==> config.mk <==
export PLATFORM = ihp-sg13g2
export DESIGN_NAME = mux2_rr_arbiter_flat
export DESIGN_NICKNAME = d
export VERILOG_FILES = /design/src/rtl/mux2_rr_arbiter_pkg.sv /design/src/rtl/mux2_rr_arbiter_if.sv /design/src/rtl/mux2_rr_arbiter_mux2_w.sv /design/src/rtl/mux2_rr_arbiter.sv /design/src/flat_wrapper.sv
export SDC_FILE = /design/constraint.sdc
export NUM_CORES = 1
export LEC_CHECK = 0
export ABC_AREA = 1
export CAP_MARGIN = 20
export CORE_AREA = 25 25 88 91
export CTS_CLUSTER_SIZE = 7
export DETAILED_ROUTE_END_ITERATION = 8
export DIE_AREA = 0 0 113 116
export DONT_BUFFER_PORTS = 1
export MAX_ROUTING_LAYER = Metal4
export PLACE_DENSITY = 0.54
export SLEW_MARGIN = 20
export SYNTH_ARGS = -nofsm -noshare
export SYNTH_HDL_FRONTEND = slang
export SYNTH_SLANG_ARGS = --single-unit
==> constraint.sdc <==
create_clock -name clk -period 1.2 [get_ports clk]
set_input_delay 0.36 -clock clk [delete_from_list [all_inputs] [get_ports clk]]
set_output_delay 0.36 -clock clk [all_outputs]
set_load 0.05 [all_outputs]
==> src/rtl/mux2_rr_arbiter_pkg.sv <==
// mux_arb_pkg: shared types and constants for the two-source round-robin
// arbiter.
//   arb_state_e      : IDLE, or which source currently owns the channel
//   SRC_A / SRC_B    : source encoding used on sel / out_src
//   DEF_WIDTH        : default beat width
//   DEF_MAX_BURST    : default burst limit
package mux_arb_pkg;

  typedef enum logic [1:0] {
    IDLE  = 2'd0,
    OWN_A = 2'd1,
    OWN_B = 2'd2
  } arb_state_e;

  localparam logic SRC_A         = 1'b0;
  localparam logic SRC_B         = 1'b1;
  localparam int   DEF_WIDTH     = 4;
  localparam int   DEF_MAX_BURST = 4;

endpackage

==> src/rtl/mux2_rr_arbiter_if.sv <==
// mux2_rr_arbiter_if: the two source channels, the mux select and the
// registered output channel.
//   slave  : arbiter side (takes valids/data/out_ready, drives the rest)
//   master : environment side (sources and downstream sink)
interface mux2_rr_arbiter_if #(
  parameter int WIDTH = 4
);
  logic             a_valid;
  logic [WIDTH-1:0] a_data;
  logic             a_ready;
  logic             b_valid;
  logic [WIDTH-1:0] b_data;
  logic             b_ready;
  logic             sel;
  logic             out_valid;
  logic [WIDTH-1:0] out_data;
  logic             out_src;
  logic             out_ready;

  modport slave (
    input  a_valid, a_data, b_valid, b_data, out_ready,
    output a_ready, b_ready, sel, out_valid, out_data, out_src
  );

  modport master (
    output a_valid, a_data, b_valid, b_data, out_ready,
    input  a_ready, b_ready, sel, out_valid, out_data, out_src
  );
endinterface

==> src/rtl/mux2_rr_arbiter_mux2_w.sv <==
// mux2_w: WIDTH-bit 2:1 combinational mux.
//   sel : 0 selects a, 1 selects b
//   a,b : data inputs
//   y   : selected data
module mux2_w #(
  parameter int WIDTH = 4
) (
  input  logic             sel,
  input  logic [WIDTH-1:0] a,
  input  logic [WIDTH-1:0] b,
  output logic [WIDTH-1:0] y
);
  assign y = sel ? b : a;
endmodule

==> src/rtl/mux2_rr_arbiter.sv <==
// mux2_rr_arbiter: registered round-robin arbiter sharing one output channel
// between sources A and B, with a burst limit per owner.
//   clk, rst_n : clock, asynchronous active-low reset
//   bus        : slave side of mux2_rr_arbiter_if (a_*/b_* sources, sel,
//                out_* registered output channel)
module mux2_rr_arbiter
  import mux_arb_pkg::*;
#(
  parameter int WIDTH     = DEF_WIDTH,
  parameter int MAX_BURST = DEF_MAX_BURST
) (
  input  logic             clk,
  input  logic             rst_n,
  mux2_rr_arbiter_if.slave bus
);
  localparam int             CW   = $clog2(MAX_BURST + 1);
  localparam logic [CW-1:0]  MAXC = CW'(MAX_BURST);

  arb_state_e       state_q, state_d;
  logic [CW-1:0]    cnt_q, cnt_d;
  logic             last_q, last_d;
  logic             sel_q;
  logic             ov_q;
  logic [WIDTH-1:0] od_q;
  logic             os_q;

  logic             can_accept, gnt_vld, gnt, same;
  logic [WIDTH-1:0] mux_y;

  assign can_accept = !ov_q | bus.out_ready;

  // Grant: IDLE uses last_owner to break ties; an owner keeps the channel
  // until it runs dry or hits MAX_BURST while the other side waits.
  always_comb begin
    gnt_vld = 1'b0;
    gnt     = SRC_A;
    unique case (state_q)
      IDLE: begin
        if (bus.a_valid && bus.b_valid) begin gnt_vld = 1'b1; gnt = !last_q; end
        else if (bus.a_valid)           begin gnt_vld = 1'b1; gnt = SRC_A;  end
        else if (bus.b_valid)           begin gnt_vld = 1'b1; gnt = SRC_B;  end
      end
      OWN_A: begin
        if (bus.b_valid && (!bus.a_valid || cnt_q >= MAXC)) begin gnt_vld = 1'b1; gnt = SRC_B; end
        else if (bus.a_valid)                               begin gnt_vld = 1'b1; gnt = SRC_A; end
      end
      OWN_B: begin
        if (bus.a_valid && (!bus.b_valid || cnt_q >= MAXC)) begin gnt_vld = 1'b1; gnt = SRC_A; end
        else if (bus.b_valid)                               begin gnt_vld = 1'b1; gnt = SRC_B; end
      end
      default: ;
    endcase
  end

  // Outputs are gated by rst_n so they read as reset values while reset is
  // held, not only after the next edge.
  assign bus.a_ready   = rst_n & can_accept & gnt_vld & (gnt == SRC_A);
  assign bus.b_ready   = rst_n & can_accept & gnt_vld & (gnt == SRC_B);
  assign bus.sel       = rst_n & (gnt_vld ? gnt : sel_q);
  assign bus.out_valid = ov_q;
  assign bus.out_data  = od_q;
  assign bus.out_src   = os_q;

  mux2_w #(.WIDTH(WIDTH)) u_mux (
    .sel (gnt),
    .a   (bus.a_data),
    .b   (bus.b_data),
    .y   (mux_y)
  );

  always_comb begin
    state_d = state_q;
    cnt_d   = cnt_q;
    last_d  = last_q;
    same    = ((state_q == OWN_A) && (gnt == SRC_A)) ||
              ((state_q == OWN_B) && (gnt == SRC_B));
    if (can_accept) begin
      if (gnt_vld) begin
        state_d = (gnt == SRC_B) ? OWN_B : OWN_A;
        last_d  = gnt;
        if (!same)              cnt_d = CW'(1);
        else if (cnt_q >= MAXC) cnt_d = MAXC;
        else                    cnt_d = cnt_q + CW'(1);
      end else begin
        // No grant with room to accept means both sources are idle.
        state_d = IDLE;
        cnt_d   = '0;
      end
    end
  end

  always_ff @(posedge clk or negedge rst_n) begin
    if (!rst_n) begin
      state_q <= IDLE;
      cnt_q   <= '0;
      last_q  <= SRC_B;
    end else begin
      state_q <= state_d;
      cnt_q   <= cnt_d;
      last_q  <= last_d;
    end
  end

  always_ff @(posedge clk or negedge rst_n) begin
    if (!rst_n) begin
      ov_q  <= 1'b0;
      od_q  <= '0;
      os_q  <= SRC_A;
      sel_q <= 1'b0;
    end else begin
      if (gnt_vld) sel_q <= gnt;
      if (can_accept) begin
        ov_q <= gnt_vld;
        if (gnt_vld) begin
          od_q <= mux_y;
          os_q <= gnt;
        end
      end
    end
  end

endmodule

==> src/flat_wrapper.sv <==
// flat-port wrapper written by rule: the top's interface ports become plain ports
module mux2_rr_arbiter_flat import mux_arb_pkg::*;
#(
  parameter int WIDTH     = DEF_WIDTH,
  parameter int MAX_BURST = DEF_MAX_BURST
)
  (clk, rst_n, bus_a_valid, bus_a_data, bus_b_valid, bus_b_data, bus_out_ready, bus_a_ready, bus_b_ready, bus_sel, bus_out_valid, bus_out_data, bus_out_src);
  mux2_rr_arbiter_if #(.WIDTH(WIDTH)) bus_i ();
  input  logic clk;
  input  logic rst_n;
  input wire logic [$bits(bus_i.a_valid)-1:0] bus_a_valid;
  input wire logic [$bits(bus_i.a_data)-1:0] bus_a_data;
  input wire logic [$bits(bus_i.b_valid)-1:0] bus_b_valid;
  input wire logic [$bits(bus_i.b_data)-1:0] bus_b_data;
  input wire logic [$bits(bus_i.out_ready)-1:0] bus_out_ready;
  output wire logic [$bits(bus_i.a_ready)-1:0] bus_a_ready;
  output wire logic [$bits(bus_i.b_ready)-1:0] bus_b_ready;
  output wire logic [$bits(bus_i.sel)-1:0] bus_sel;
  output wire logic [$bits(bus_i.out_valid)-1:0] bus_out_valid;
  output wire logic [$bits(bus_i.out_data)-1:0] bus_out_data;
  output wire logic [$bits(bus_i.out_src)-1:0] bus_out_src;
  assign bus_i.a_valid = bus_a_valid;
  assign bus_i.a_data = bus_a_data;
  assign bus_i.b_valid = bus_b_valid;
  assign bus_i.b_data = bus_b_data;
  assign bus_i.out_ready = bus_out_ready;
  assign bus_a_ready = bus_i.a_ready;
  assign bus_b_ready = bus_i.b_ready;
  assign bus_sel = bus_i.sel;
  assign bus_out_valid = bus_i.out_valid;
  assign bus_out_data = bus_i.out_data;
  assign bus_out_src = bus_i.out_src;
  mux2_rr_arbiter #(.WIDTH(WIDTH), .MAX_BURST(MAX_BURST)) u_core (.clk(clk), .rst_n(rst_n), .bus(bus_i));
endmodule
==> reports/qor.yml, run 1 <==
run_status:
  status: "complete, but fails checks"
  failed_checks: "negative setup slack"
synth:
  ys_warn_count: 1
  synth_compound_area_share_pct: 7.16
  synthesis.nets: 93
  muxShareOfSynthArea_pct: 0
  syn_area_per_cell_um2: 14.9
  ys_ff_latch: 13
  ys_seq_area_share_pct: 53.5
  synth_comb_area_leader: "simple AND/OR/NAND/NOR gates"
  syn_area_um2: 1190
  synth_cell_type_count: 15
  netlist_instances: 80
  synth_xor_area_share_pct: 0
  synthSimpleGateAreaFrac_pct: 34.6
run:
  cap_violations: 0
setup_path:
  path_class: "register to primary output"
  endpoint_kind: "primary output"
  cpMostUsedCell: "nand2_2"
  crit_slowest_cell: "dfrbpq_2"
  max_stage_delay_ns: 0.23
  worstReg2RegStart: "u_core.cnt_q[2]"
  rr_worst_depth: 12
  worstPathBufferInverterCount: 3
  crit_chain: "inv_4, nor2_2, nand2_2, nand2_2, nand2_2, nand2_2, buf_2, nand2_2, nor2_2, buf_8"
  crit_fanout: 3
  arrival_ns: 1.03
  ff2ff_setup_slack_ns: 0.08
  cpLargestDelayFamily: "simple AND/OR/NAND/NOR gates"
  r2r-end: "u_core.cnt_q[0]"
  cp.required_ns: 0.84
  cp-start-kind: "register"
power_and_ir_drop:
  design_power_total_mw: 1.89
  leakagePower_nw: 157
  irDropWorstVdd_mv: 9.18
  powerDensity_nw_per_um2: 1180
routing:
  metal2_length_um: 1750
  wl_metal4_um: 44
  vias: 654
  routed.top_layer: "Metal4"
  first_pass_iters: 4
  drt_iter0_markers: 20
  wl_per_cell_um: 23.6
  viasPerCell: 5.54
  drc: 0
  wl_metal3_um: 986
  ant_nets: 0
  routed_wl_um: 2780
finish:
  areaGrowthSynthToFinish_pct: 34.6
  final_util_pct: 40.0
  fill_cells: 270
  drive_above_1_share_pct: 30.5
  antenna_cells: 0
  final_nets: 132
timing:
  grt_setup_unrepaired: "true"
  finalWorstSetupSlack_ns: -0.190
  whs_ns: 0.269
  drv_fanout: 0
  tightest_slew_ns: 0.242
  finalSetupTns_ns: -0.537
  setup_viol: 3
  timing_hold_violations_final: 0
  fin_skew_ns: 0.00816
  max_slew_margin_pct: 90.3
  finalWorstPathRequiredPeriod_ns: 1.39
  slew_violations: 0
  fmax_mhz: 719
  fin_crit_sh_pct: 116
clocking:
  clk_latency_ns: 0.18
  cts_tree: "done"
  cts_buffer_depth: 2
  clkSinkCount: 13
  htree_levels: 1
  numCtsBuffers: 3
  path_clk_slew_ns: 0.08
  root_buffer: "buf_2"
die:
  floorplan.initialDensity_pct: 29.7
  pin_count: 22
  taps: 0
  rows: 17
  dieHeight_um: 116
  core_um2: 4010
  die_w_um: 113
  die-area_um2: 13100
grt:
  grt_pass1_wl_um: 4510
  overflow: 0
  antenna_found_initial: 0
  grt_pass1_vias: 669
  grt_max_degree: 15
  grtUsageTotal_pct: 4.44
hold_path:
  hold_path_class: "input port to asynchronous set/reset pin"
placement:
  port_buffers: 0
  gp_congestion: 0.584
  pre_cts_slack_ns: -0.0542
  dp_hpwl_um: 1920
==> report_power, final <==
| part | switching, mW | total, mW | internal [mW] |
|---|---|---|---|
| clock | 0.0951 | 0.148 | 0.0530 |
| combinational | 0.372 | 0.682 | 0.310 |
| sequential | 0.214 | 1.06 | 0.846 |
==> placed cells by master (no fill, tap or decap) <==
master,count
buf_8,4
dfrbpq_2,3
nor2_2,4
nand3_1,9
buf_2,9
a21o_1,1
nor2b_1,1
nand2b_1,1
nand2_2,10
nand2_1,17
inv_2,2
a21oi_1,1
nor2_1,2
buf_1,24
nand4_1,5
inv_1,6
a21oi_2,2
o21ai_1,5
dfrbpq_1,10
inv_4,2
==> routing by layer <==
| metal | vias up | GRT usage (%) |
|---|---|---|
| Metal1 | 349 | - |
| Metal2 | 295 | 9.46 |
| Metal3 | 10 | 3.98 |
| Metal4 | 0 | 0 |
| Metal5 | - | - |
==> flip-flops by register name, summed over array words and instances (netlist names) <==
register              cells
u_core.sel_q              1
u_core.last_q             1
u_core.state_q            2
u_core.bus.out_data       4
u_core.cnt_q              3
u_core.bus.out_valid      1
u_core.bus.out_src        1
==> worst max path at each step <==
| stage | from | slack (ns) | depth (start not counted) | end |
|---|---|---|---|---|
| final | u_core.state_q[0] | -0.19 | 10 | bus_b_ready |
| after global routing | u_core.state_q[0] | -0.29 | 10 | bus_b_ready |
| after CTS | u_core.state_q[1] | -0.12 | 9 | bus_a_ready |
| after detailed placement | bus_a_valid | -0.05 | 9 | bus_a_ready |
| after global placement | bus_a_valid | -0.05 | 9 | bus_a_ready |
| after floorplan | bus_a_valid | -0.15 | 5 | bus_b_ready |
==> synth_stat cells <==
library cell,instances,share of area (%)
nand2_2,4,3.7
nand2_1,23,14
a21oi_1,3,2.3
dfrbpq_1,13,54
nor2_1,5,3.0
nor2_2,1,0.91
inv_1,7,3.2
nand4_1,5,4.6
a21o_1,1,1.1
o21ai_1,5,3.8
inv_4,1,0.91
inv_2,1,0.61
nand2b_1,1,0.76
nor2b_1,1,0.76
nand3_1,9,6.9
==> cell families (layout without fill, tap and decap cells) <==
group / Yosys count / after routing
AND/OR/NAND/NOR: 49 / 49
AO/OA/AOI/OAI: 9 / 9
flip-flops: 13 / 13
buffers and inverters: 9 / 47
==> metrics by stage <==
stage	cells	area [um2]
after floorplan	80	1210
after global placement	98	1390
after detailed placement	98	1390
after CTS	122	1610
after global routing	118	1600
final	118	1600
==> worst reg2reg max path, delay by kind of cell (launching register included) <==
kind	cells	stage delay, ns
buffers and inverters	6	0.48
flip-flops	1	0.21
AND/OR/NAND/NOR	6	0.34
==> timing repair <==
action                                 CTS  global route
setup endpoints to repair                3            12
cloned                                   0             0
resized for setup                       13             7
endpoints found under the hold margin    0             0
pin swaps                                4             3
setup buffers                           20             4
hold buffers                             0             0
==> cell type report <==
| cell class | count | area [um2] | share of cell area [%] |
|---|---|---|---|
| repair buffers | 34 | 323 | 20.2 |
| multi-input cells | 58 | 541 | 33.7 |
| inverters | 9 | 63.5 | 3.96 |
| clock buffers | 3 | 27.2 | 1.70 |
| flip-flops and latches | 13 | 642 | 40.1 |
| clock inverters | 1 | 5.44 | 0.340 |
No activity file was read; power rests on OpenSTA's default activity.
==> inputs of run 2 (changes only) <==
ABC_AREA = 0   (was 1)
PLACE_DENSITY = not set   (was 0.54)
PLACE_DENSITY_LB_ADDON = 0.15   (was not set)
==> run 2 against run 1 <==
The flow still finishes with violations (negative setup slack); sequential power decreased by 13%; maximum frequency increased by 5.4%; area after synthesis increased by 19%; clock power decreased by 3%; sequential share of layout area decreased by 0.87 points.
==> reports/qor.yml, run 2 <==
synth:
  ys_warn_count: 1  # unchanged
  syn_area_per_cell_um2: 15.0  # was 14.9 um2
  synth_largest_area_cell: "dfrbpq_1"  # unchanged
  syn_area_um2: 1410  # was 1190 um2
  ys_seq_area_share_pct: 45.1  # was 53.5%
  synth_top_area_share_pct: 45.1  # was 53.5%
  netlist_instances: 94  # was 80
  synth_cell_type_count: 24  # was 15
  synth_most_common_cell: "nand2_1"  # unchanged
  ys_ff_latch: 13  # unchanged
  synth_ff_type: "dfrbpq_1"  # unchanged
  synthTopCellsByCount: "nand2_1 (14), dfrbpq_1 (13), nand4_1 (8), o21ai_1 (8), inv_1 (7)"  # was nand2_1 (23), dfrbpq_1 (13), nand3_1 (9)
  synthesis.nets: 107  # was 93
  synthTopCellsByArea: "dfrbpq_1 (45%), nand2_1 (7.2%), nand4_1 (6.2%), o21ai_1 (5.1%), a21o_1 (4.5%)"  # was dfrbpq_1 (54%), nand2_1 (14%), nand3_1 (6.9%), nand4_1 (4.6%), o21ai_1 (3.8%)
die:
  pin_count: 22  # unchanged
  rows: 17  # unchanged
  dieHeight_um: 116  # unchanged
  die-area_um2: 13100  # unchanged
  die_w_um: 113  # unchanged
  taps: 0  # unchanged
  core_um2: 4010  # unchanged
  floorplan.initialDensity_pct: 35.2  # was 29.7%
timing:
  max_slew_margin_pct: 90.4  # was 90.3%
  setup_viol: 3  # unchanged
  tightest_slew_ns: 0.240  # was 0.242 ns
  grt_setup_unrepaired: "true"  # unchanged
  finalWorstPathRequiredPeriod_ns: 1.32  # was 1.39 ns
  finalWorstSetupSlack_ns: -0.119  # was -0.190 ns
  timing_hold_violations_final: 0  # unchanged
  slew_violations: 0  # unchanged
  drv_fanout: 0  # unchanged
  fmax_mhz: 758  # was 719 MHz
  fin_skew_ns: 0.00534  # was 0.00816 ns
  fin_crit_sh_pct: 110  # was 116%
finish:
  finalNonFillerCells: 117  # was 118
  layout_common_cells: "buf_1 (22), nand2_1 (13), dfrbpq_1 (11)"  # was buf_1 (24), nand2_1 (17), nand2_2 (10), dfrbpq_1 (10)
  drive_above_1_share_pct: 12.8  # was 30.5%
  layout_commonest_cell: "buf_1"  # unchanged
  largest_reg_flops: 4  # unchanged
  finalInstanceArea_um2: 1630  # was 1600 um2
  antenna_cells: 0  # unchanged
  areaGrowthSynthToFinish_pct: 15.5  # was 34.6%
  final_nets: 131  # was 132
routing:
  routed_wl_um: 2810  # was 2780 um
  drc: 0  # unchanged
  wl_metal4_um: 2  # was 44 um
  drt_iter0_markers: 40  # was 20
  viasPerCell: 5.58  # was 5.54
  wl_metal3_um: 1240  # was 986 um
  ant_nets: 0  # unchanged
  vias: 653  # was 654
  metal2_length_um: 1570  # was 1750 um
  wl_per_cell_um: 24.0  # was 23.6 um
  first_pass_iters: 4  # unchanged
setup_path:
  rr_worst_depth: 8  # was 12
  crit_slowest_cell: "dfrbpq_2"  # unchanged
  cp.required_ns: 0.84  # about the same
  path_class: "register to primary output"  # unchanged
  cp-start-kind: "register"  # unchanged
  ff2ff_setup_slack_ns: 0.11  # was 0.08 ns
  cp-startpoint: "u_core.state_q[1]"  # was u_core.state_q[0]
  r2r-end: "u_core.bus.out_data[1]"  # was u_core.cnt_q[0]
  crit_chain: "nor2b_2, a221oi_1, nand2_2, nor2b_2, buf_8"  # was inv_4, nor2_2, nand2_2, nand2_2, nand2_2, nand2_2, buf_2, nand2_2, nor2_2, buf_8
  worstReg2RegStart: "u_core.state_q[1]"  # was u_core.cnt_q[2]
  endpoint_kind: "primary output"  # unchanged
  cpMostUsedCell: "nor2b_2"  # was nand2_2
  arrival_ns: 0.96  # was 1.03 ns
  crit_fanout: 6  # was 3
  max_stage_delay_ns: 0.23  # about the same
clocking:
  clkSinkCount: 13  # unchanged
  htree_levels: 1  # unchanged
  clk_latency_ns: 0.18  # about the same
  cts_buffer_depth: 2  # unchanged
  numCtsBuffers: 3  # unchanged
  root_buffer: "buf_2"  # unchanged
  cts_tree: "done"  # unchanged
  path_clk_slew_ns: 0.08  # about the same
  cts_hold_buf: 0  # unchanged
power_and_ir_drop:
  irDropWorstVdd_mv: 7.93  # was 9.18 mV
  leakagePower_nw: 155  # was 157 nW
  powerDensity_nw_per_um2: 888  # was 1180 nW/um2
placement:
  dp_hpwl_um: 2270  # was 1920 um
  placed_cells: 106  # was 98
  gp_congestion: 0.600  # was 0.584
  placed_cell_area_um2: 1530  # was 1390 um2
  port_buffers: 0  # unchanged
grt:
  overflow: 0  # unchanged
  grt_pass1_vias: 685  # was 669
  grtUsageTotal_pct: 4.27  # was 4.44%
  antenna_found_initial: 0  # unchanged
  grt_max_degree: 16  # was 15
  grt_pass1_wl_um: 4360  # was 4510 um
run:
  cap_violations: 0  # unchanged
hold_path:
  hold_path_class: "input port to asynchronous set/reset pin"  # unchanged
run_status:
  status: "complete, but fails checks"  # unchanged
  failed_checks: "negative setup slack"  # unchanged
==> run 2: changes by cell type in the layout (fill, tap and decap cells not counted), sizes merged, moves of 3 or more <==
| cell | delta |
|---|---|
| nor2 | -3 |
| nand2 | -12 |
| nand4 | +3 |
| o21ai | +3 |
| a21o | +4 |
| nor2b | +4 |
| nand3 | -3 |
| buf | -8 |
==> run 2: kinds of logic after synthesis <==
| group | synth area share (%) |
|---|---|
| buf+inv | 8.86 |
| flops | 45.1 |
| compound gates | 14.5 |
| simple gates | 29.0 |
| mux | 2.57 |
==> run 2: layer usage <==
layer | part of all wire, % | track usage [%]
Metal3 | 44 | 5.15
Metal4 | 0.071 | 0
Metal2 | 56 | 7.42
Metal5 | 0 | -
==> run 2: timing repair <==
item                                    in CTS  in global routing
gates resized for setup                      4                  1
endpoints found under the setup margin       3                  7
pin swaps                                    1                  4
setup buffers                                8                  2
==> run 2: critical path, delay by kind of cell (launching register included) <==
| kind | cells | cell delay, ns |
|---|---|---|
| and+or+nand+nor | 3 | 0.28 |
| AOI/OAI and AO/OA | 1 | 0.19 |
| buffers and inverters | 1 | 0.09 |
| DFF | 1 | 0.23 |
==> run 2: power breakdown <==
group	internal (mW)	switching [mW]
clock network	0.0529	0.0905
registers	0.763	0.160
logic	0.184	0.199
total	1.00	0.449
==> run 2: area by class of cell <==
cell class	instances	area [um2]
multi-input cells	67	668
inverters	7	38.1
clock inverters	1	5.44
clock buffers	3	27.2
fillers	265	2380
repair buffers	26	254
flip-flops and latches	13	640
==> run 2: how the worst max path moves through the flow <==
stage | endpoint | slack [ns] | cells after the start
after floorplan | bus_sel | -0.18 | 5
after global placement | bus_a_ready | -0.09 | 5
after detailed placement | bus_sel | -0.1 | 5
after CTS | bus_sel | -0.13 | 5
after global routing | bus_a_ready | -0.22 | 5
final | bus_a_ready | -0.12 | 5
==> run 2: through the flow <==
step	hold WS [ns]	worst slack, ns	util [%]	power (mW)	TNS, ns
2_1_floorplan	0.281	-0.183	-	1.21	-0.476
3_3_place_gp	0.300	-0.0896	38.1	1.29	-0.244
3_5_place_dp	0.303	-0.0982	38.1	1.29	-0.266
4_1_cts	0.272	-0.130	40.7	1.46	-0.359
5_1_grt	0.251	-0.223	40.7	1.53	-0.664
6_report	0.274	-0.119	40.7	1.45	-0.331
==> inputs of run 3 (changes only) <==
SKIP_LAST_GASP = 1   (was not set)
==> run 3 against run 2 <==
The flow still finishes with violations (negative setup slack); non-clock buffer count fell by 2; core utilization shrank 0.77 points; final area decreased by 1.9%; clock skew hardly changed; power fell by 1.1%; sequential cell count did not move; wire length shrank 1.0%; worst setup slack improved by 0.0034 ns; first-iteration DRC count shrank 7.5%; die area did not move; register-to-register slack gained 0.04 ns; largest cell class unchanged.
==> reports/qor.yml, run 3 (synthesis gave the netlist of run 2 again) <==
run_status:
  status: "complete, but fails checks"  # unchanged
  failed_checks: "negative setup slack"  # unchanged
die:
  taps: 0  # unchanged
  core_um2: 4010  # unchanged
  die_w_um: 113  # unchanged
  pin_count: 22  # unchanged
  rows: 17  # unchanged
  floorplan.initialDensity_pct: 35.2  # unchanged
  dieHeight_um: 116  # unchanged
  die-area_um2: 13100  # unchanged
clocking:
  htree_levels: 1  # unchanged
  cts_buffer_depth: 2  # unchanged
  clk_latency_ns: 0.17  # was 0.18 ns
  root_buffer: "buf_2"  # unchanged
  cts_tree: "done"  # unchanged
  numCtsBuffers: 3  # unchanged
  cts_hold_buf: 0  # unchanged
  clkSinkCount: 13  # unchanged
  path_clk_slew_ns: 0.08  # about the same
finish:
  areaGrowthSynthToFinish_pct: 13.4  # was 15.5%
  layout_commonest_cell: "buf_1"  # unchanged
  final_util_pct: 40.0  # was 40.7%
  largest_reg_flops: 4  # unchanged
  antenna_cells: 0  # unchanged
  final_nets: 129  # was 131
  layout_common_cells: "buf_1 (21), nand2_1 (13), dfrbpq_1 (11)"  # was buf_1 (22), nand2_1 (13), dfrbpq_1 (11)
  finalNonFillerCells: 115  # was 117
  drive_above_1_share_pct: 12.2  # was 12.8%
power_and_ir_drop:
  powerDensity_nw_per_um2: 894  # was 888 nW/um2
  irDropWorstVdd_mv: 7.16  # was 7.93 mV
  leakagePower_nw: 156  # was 155 nW
  design_power_total_mw: 1.43  # was 1.45 mW
setup_path:
  crit_chain: "nor2_1, a221oi_1, nand2_2, a21oi_2, buf_8"  # was nor2b_2, a221oi_1, nand2_2, nor2b_2, buf_8
  cp-start-kind: "register"  # unchanged
  crit_fanout: 5  # was 6
  crit_slowest_cell: "dfrbpq_2"  # unchanged
  path_class: "register to primary output"  # unchanged
  endpoint_kind: "primary output"  # unchanged
  max_stage_delay_ns: 0.22  # was 0.23 ns
  cp.required_ns: 0.84  # about the same
  arrival_ns: 0.96  # about the same
grt:
  antenna_found_initial: 0  # unchanged
  overflow: 0  # unchanged
  grtUsageTotal_pct: 4.25  # was 4.27%
  grt_pass1_wl_um: 4340  # was 4360 um
  grt_max_degree: 16  # unchanged
  grt_pass1_vias: 682  # was 685
timing:
  whs_ns: 0.275  # was 0.274 ns
  max_slew_margin_pct: 90.4  # about the same
  finalWorstSetupSlack_ns: -0.115  # was -0.119 ns
  setup_viol: 3  # unchanged
  finalWorstPathRequiredPeriod_ns: 1.32  # about the same
  tightest_slew_ns: 0.240  # about the same
  timing_hold_violations_final: 0  # unchanged
  drv_fanout: 0  # unchanged
  fmax_mhz: 760  # was 758 MHz
  fin_crit_sh_pct: 110  # about the same
  grt_setup_unrepaired: "true"  # unchanged
  fin_skew_ns: 0.00572  # was 0.00534 ns
  slew_violations: 0  # unchanged
placement:
  gp_congestion: 0.600  # unchanged
  port_buffers: 0  # unchanged
  dp_hpwl_um: 2270  # unchanged
  placed_cells: 106  # unchanged
  pre_cts_slack_ns: -0.0982  # unchanged
routing:
  first_pass_iters: 4  # unchanged
  viasPerCell: 5.70  # was 5.58
  ant_nets: 0  # unchanged
  drc: 0  # unchanged
  routed_wl_um: 2780  # was 2810 um
  vias: 655  # was 653
  wl_per_cell_um: 24.2  # was 24.0 um
  drt_iter0_markers: 37  # was 40
run:
  cap_violations: 0  # unchanged
hold_path:
  hold_path_class: "input port to asynchronous set/reset pin"  # unchanged
==> run 3: changes by cell type in the layout (fill, tap and decap cells not counted), sizes merged <==
| cell | delta |
|---|---|
| buf | -2 |
==> run 3: layout make-up <==
| cell class | count | area [um2] |
|---|---|---|
| clock buffer | 3 | 27.2 |
| clock inverter | 1 | 5.44 |
| fill | 267 | 2410 |
| inverter | 7 | 38.1 |
| multi-input combinational | 67 | 668 |
| sequential | 13 | 640 |
| timing repair buffer | 24 | 223 |
==> run 3: metal layers <==
layer	wire [um]	share of wire (%)	vias up	GRT usage (%)
Metal5	0	0	-	-
Metal1	-	-	379	-
Metal4	8	0.29	0	0
Metal3	1260	45	4	5.12
Metal2	1510	54	272	7.42
==> run 3: through the flow <==
step | setup TNS (ns) | instance area [um2]
finish | -0.320 | 1600
global route | -0.641 | 1600
CTS | -0.578 | 1620
detailed placement | -0.266 | 1530
global placement | -0.244 | 1530
floorplan | -0.476 | 1460
==> run 3: what timing repair did <==
item	4_1_cts	5_1_grt
setup buffers	8	2
endpoints found under the setup margin	3	7
cloned	0	0
pin swaps	1	0
hold endpoints to repair	0	0
resized for setup	2	0
==> run 3: final timing paths <==
| check | start | end | slack, ns | cells past startpoint |
|---|---|---|---|---|
| worst max register to register | u_core.state_q[0] | u_core.bus.out_data[0] | 0.15 | 6 |
| worst min register to register | u_core.sel_q | u_core.sel_q | 0.32 | 2 |
| worst max-delay path | u_core.state_q[0] | bus_sel | -0.12 | 5 |
| max in group asynchronous | rst_n | u_core.cnt_q[0] | 0.90 | 0 |
| min in group clk | bus_b_data[2] | u_core.bus.out_data[2] | 0.31 | 2 |
| worst min-delay path | rst_n | u_core.bus.out_data[0] | 0.28 | 0 |
==> run 3: report_power, final <==
part	internal (mW)	total [mW]	switching, mW
clock	0.0529	0.143	0.0896
combinational	0.171	0.367	0.196
sequential	0.763	0.924	0.160
total	0.987	1.43	0.445
==> run 3: critical path, delay by kind of cell (launching register included) <==
kind	cells	cell delay [ns]
compound gates	2	0.30
buf+inv	1	0.10
flops	1	0.22
simple gates	2	0.16
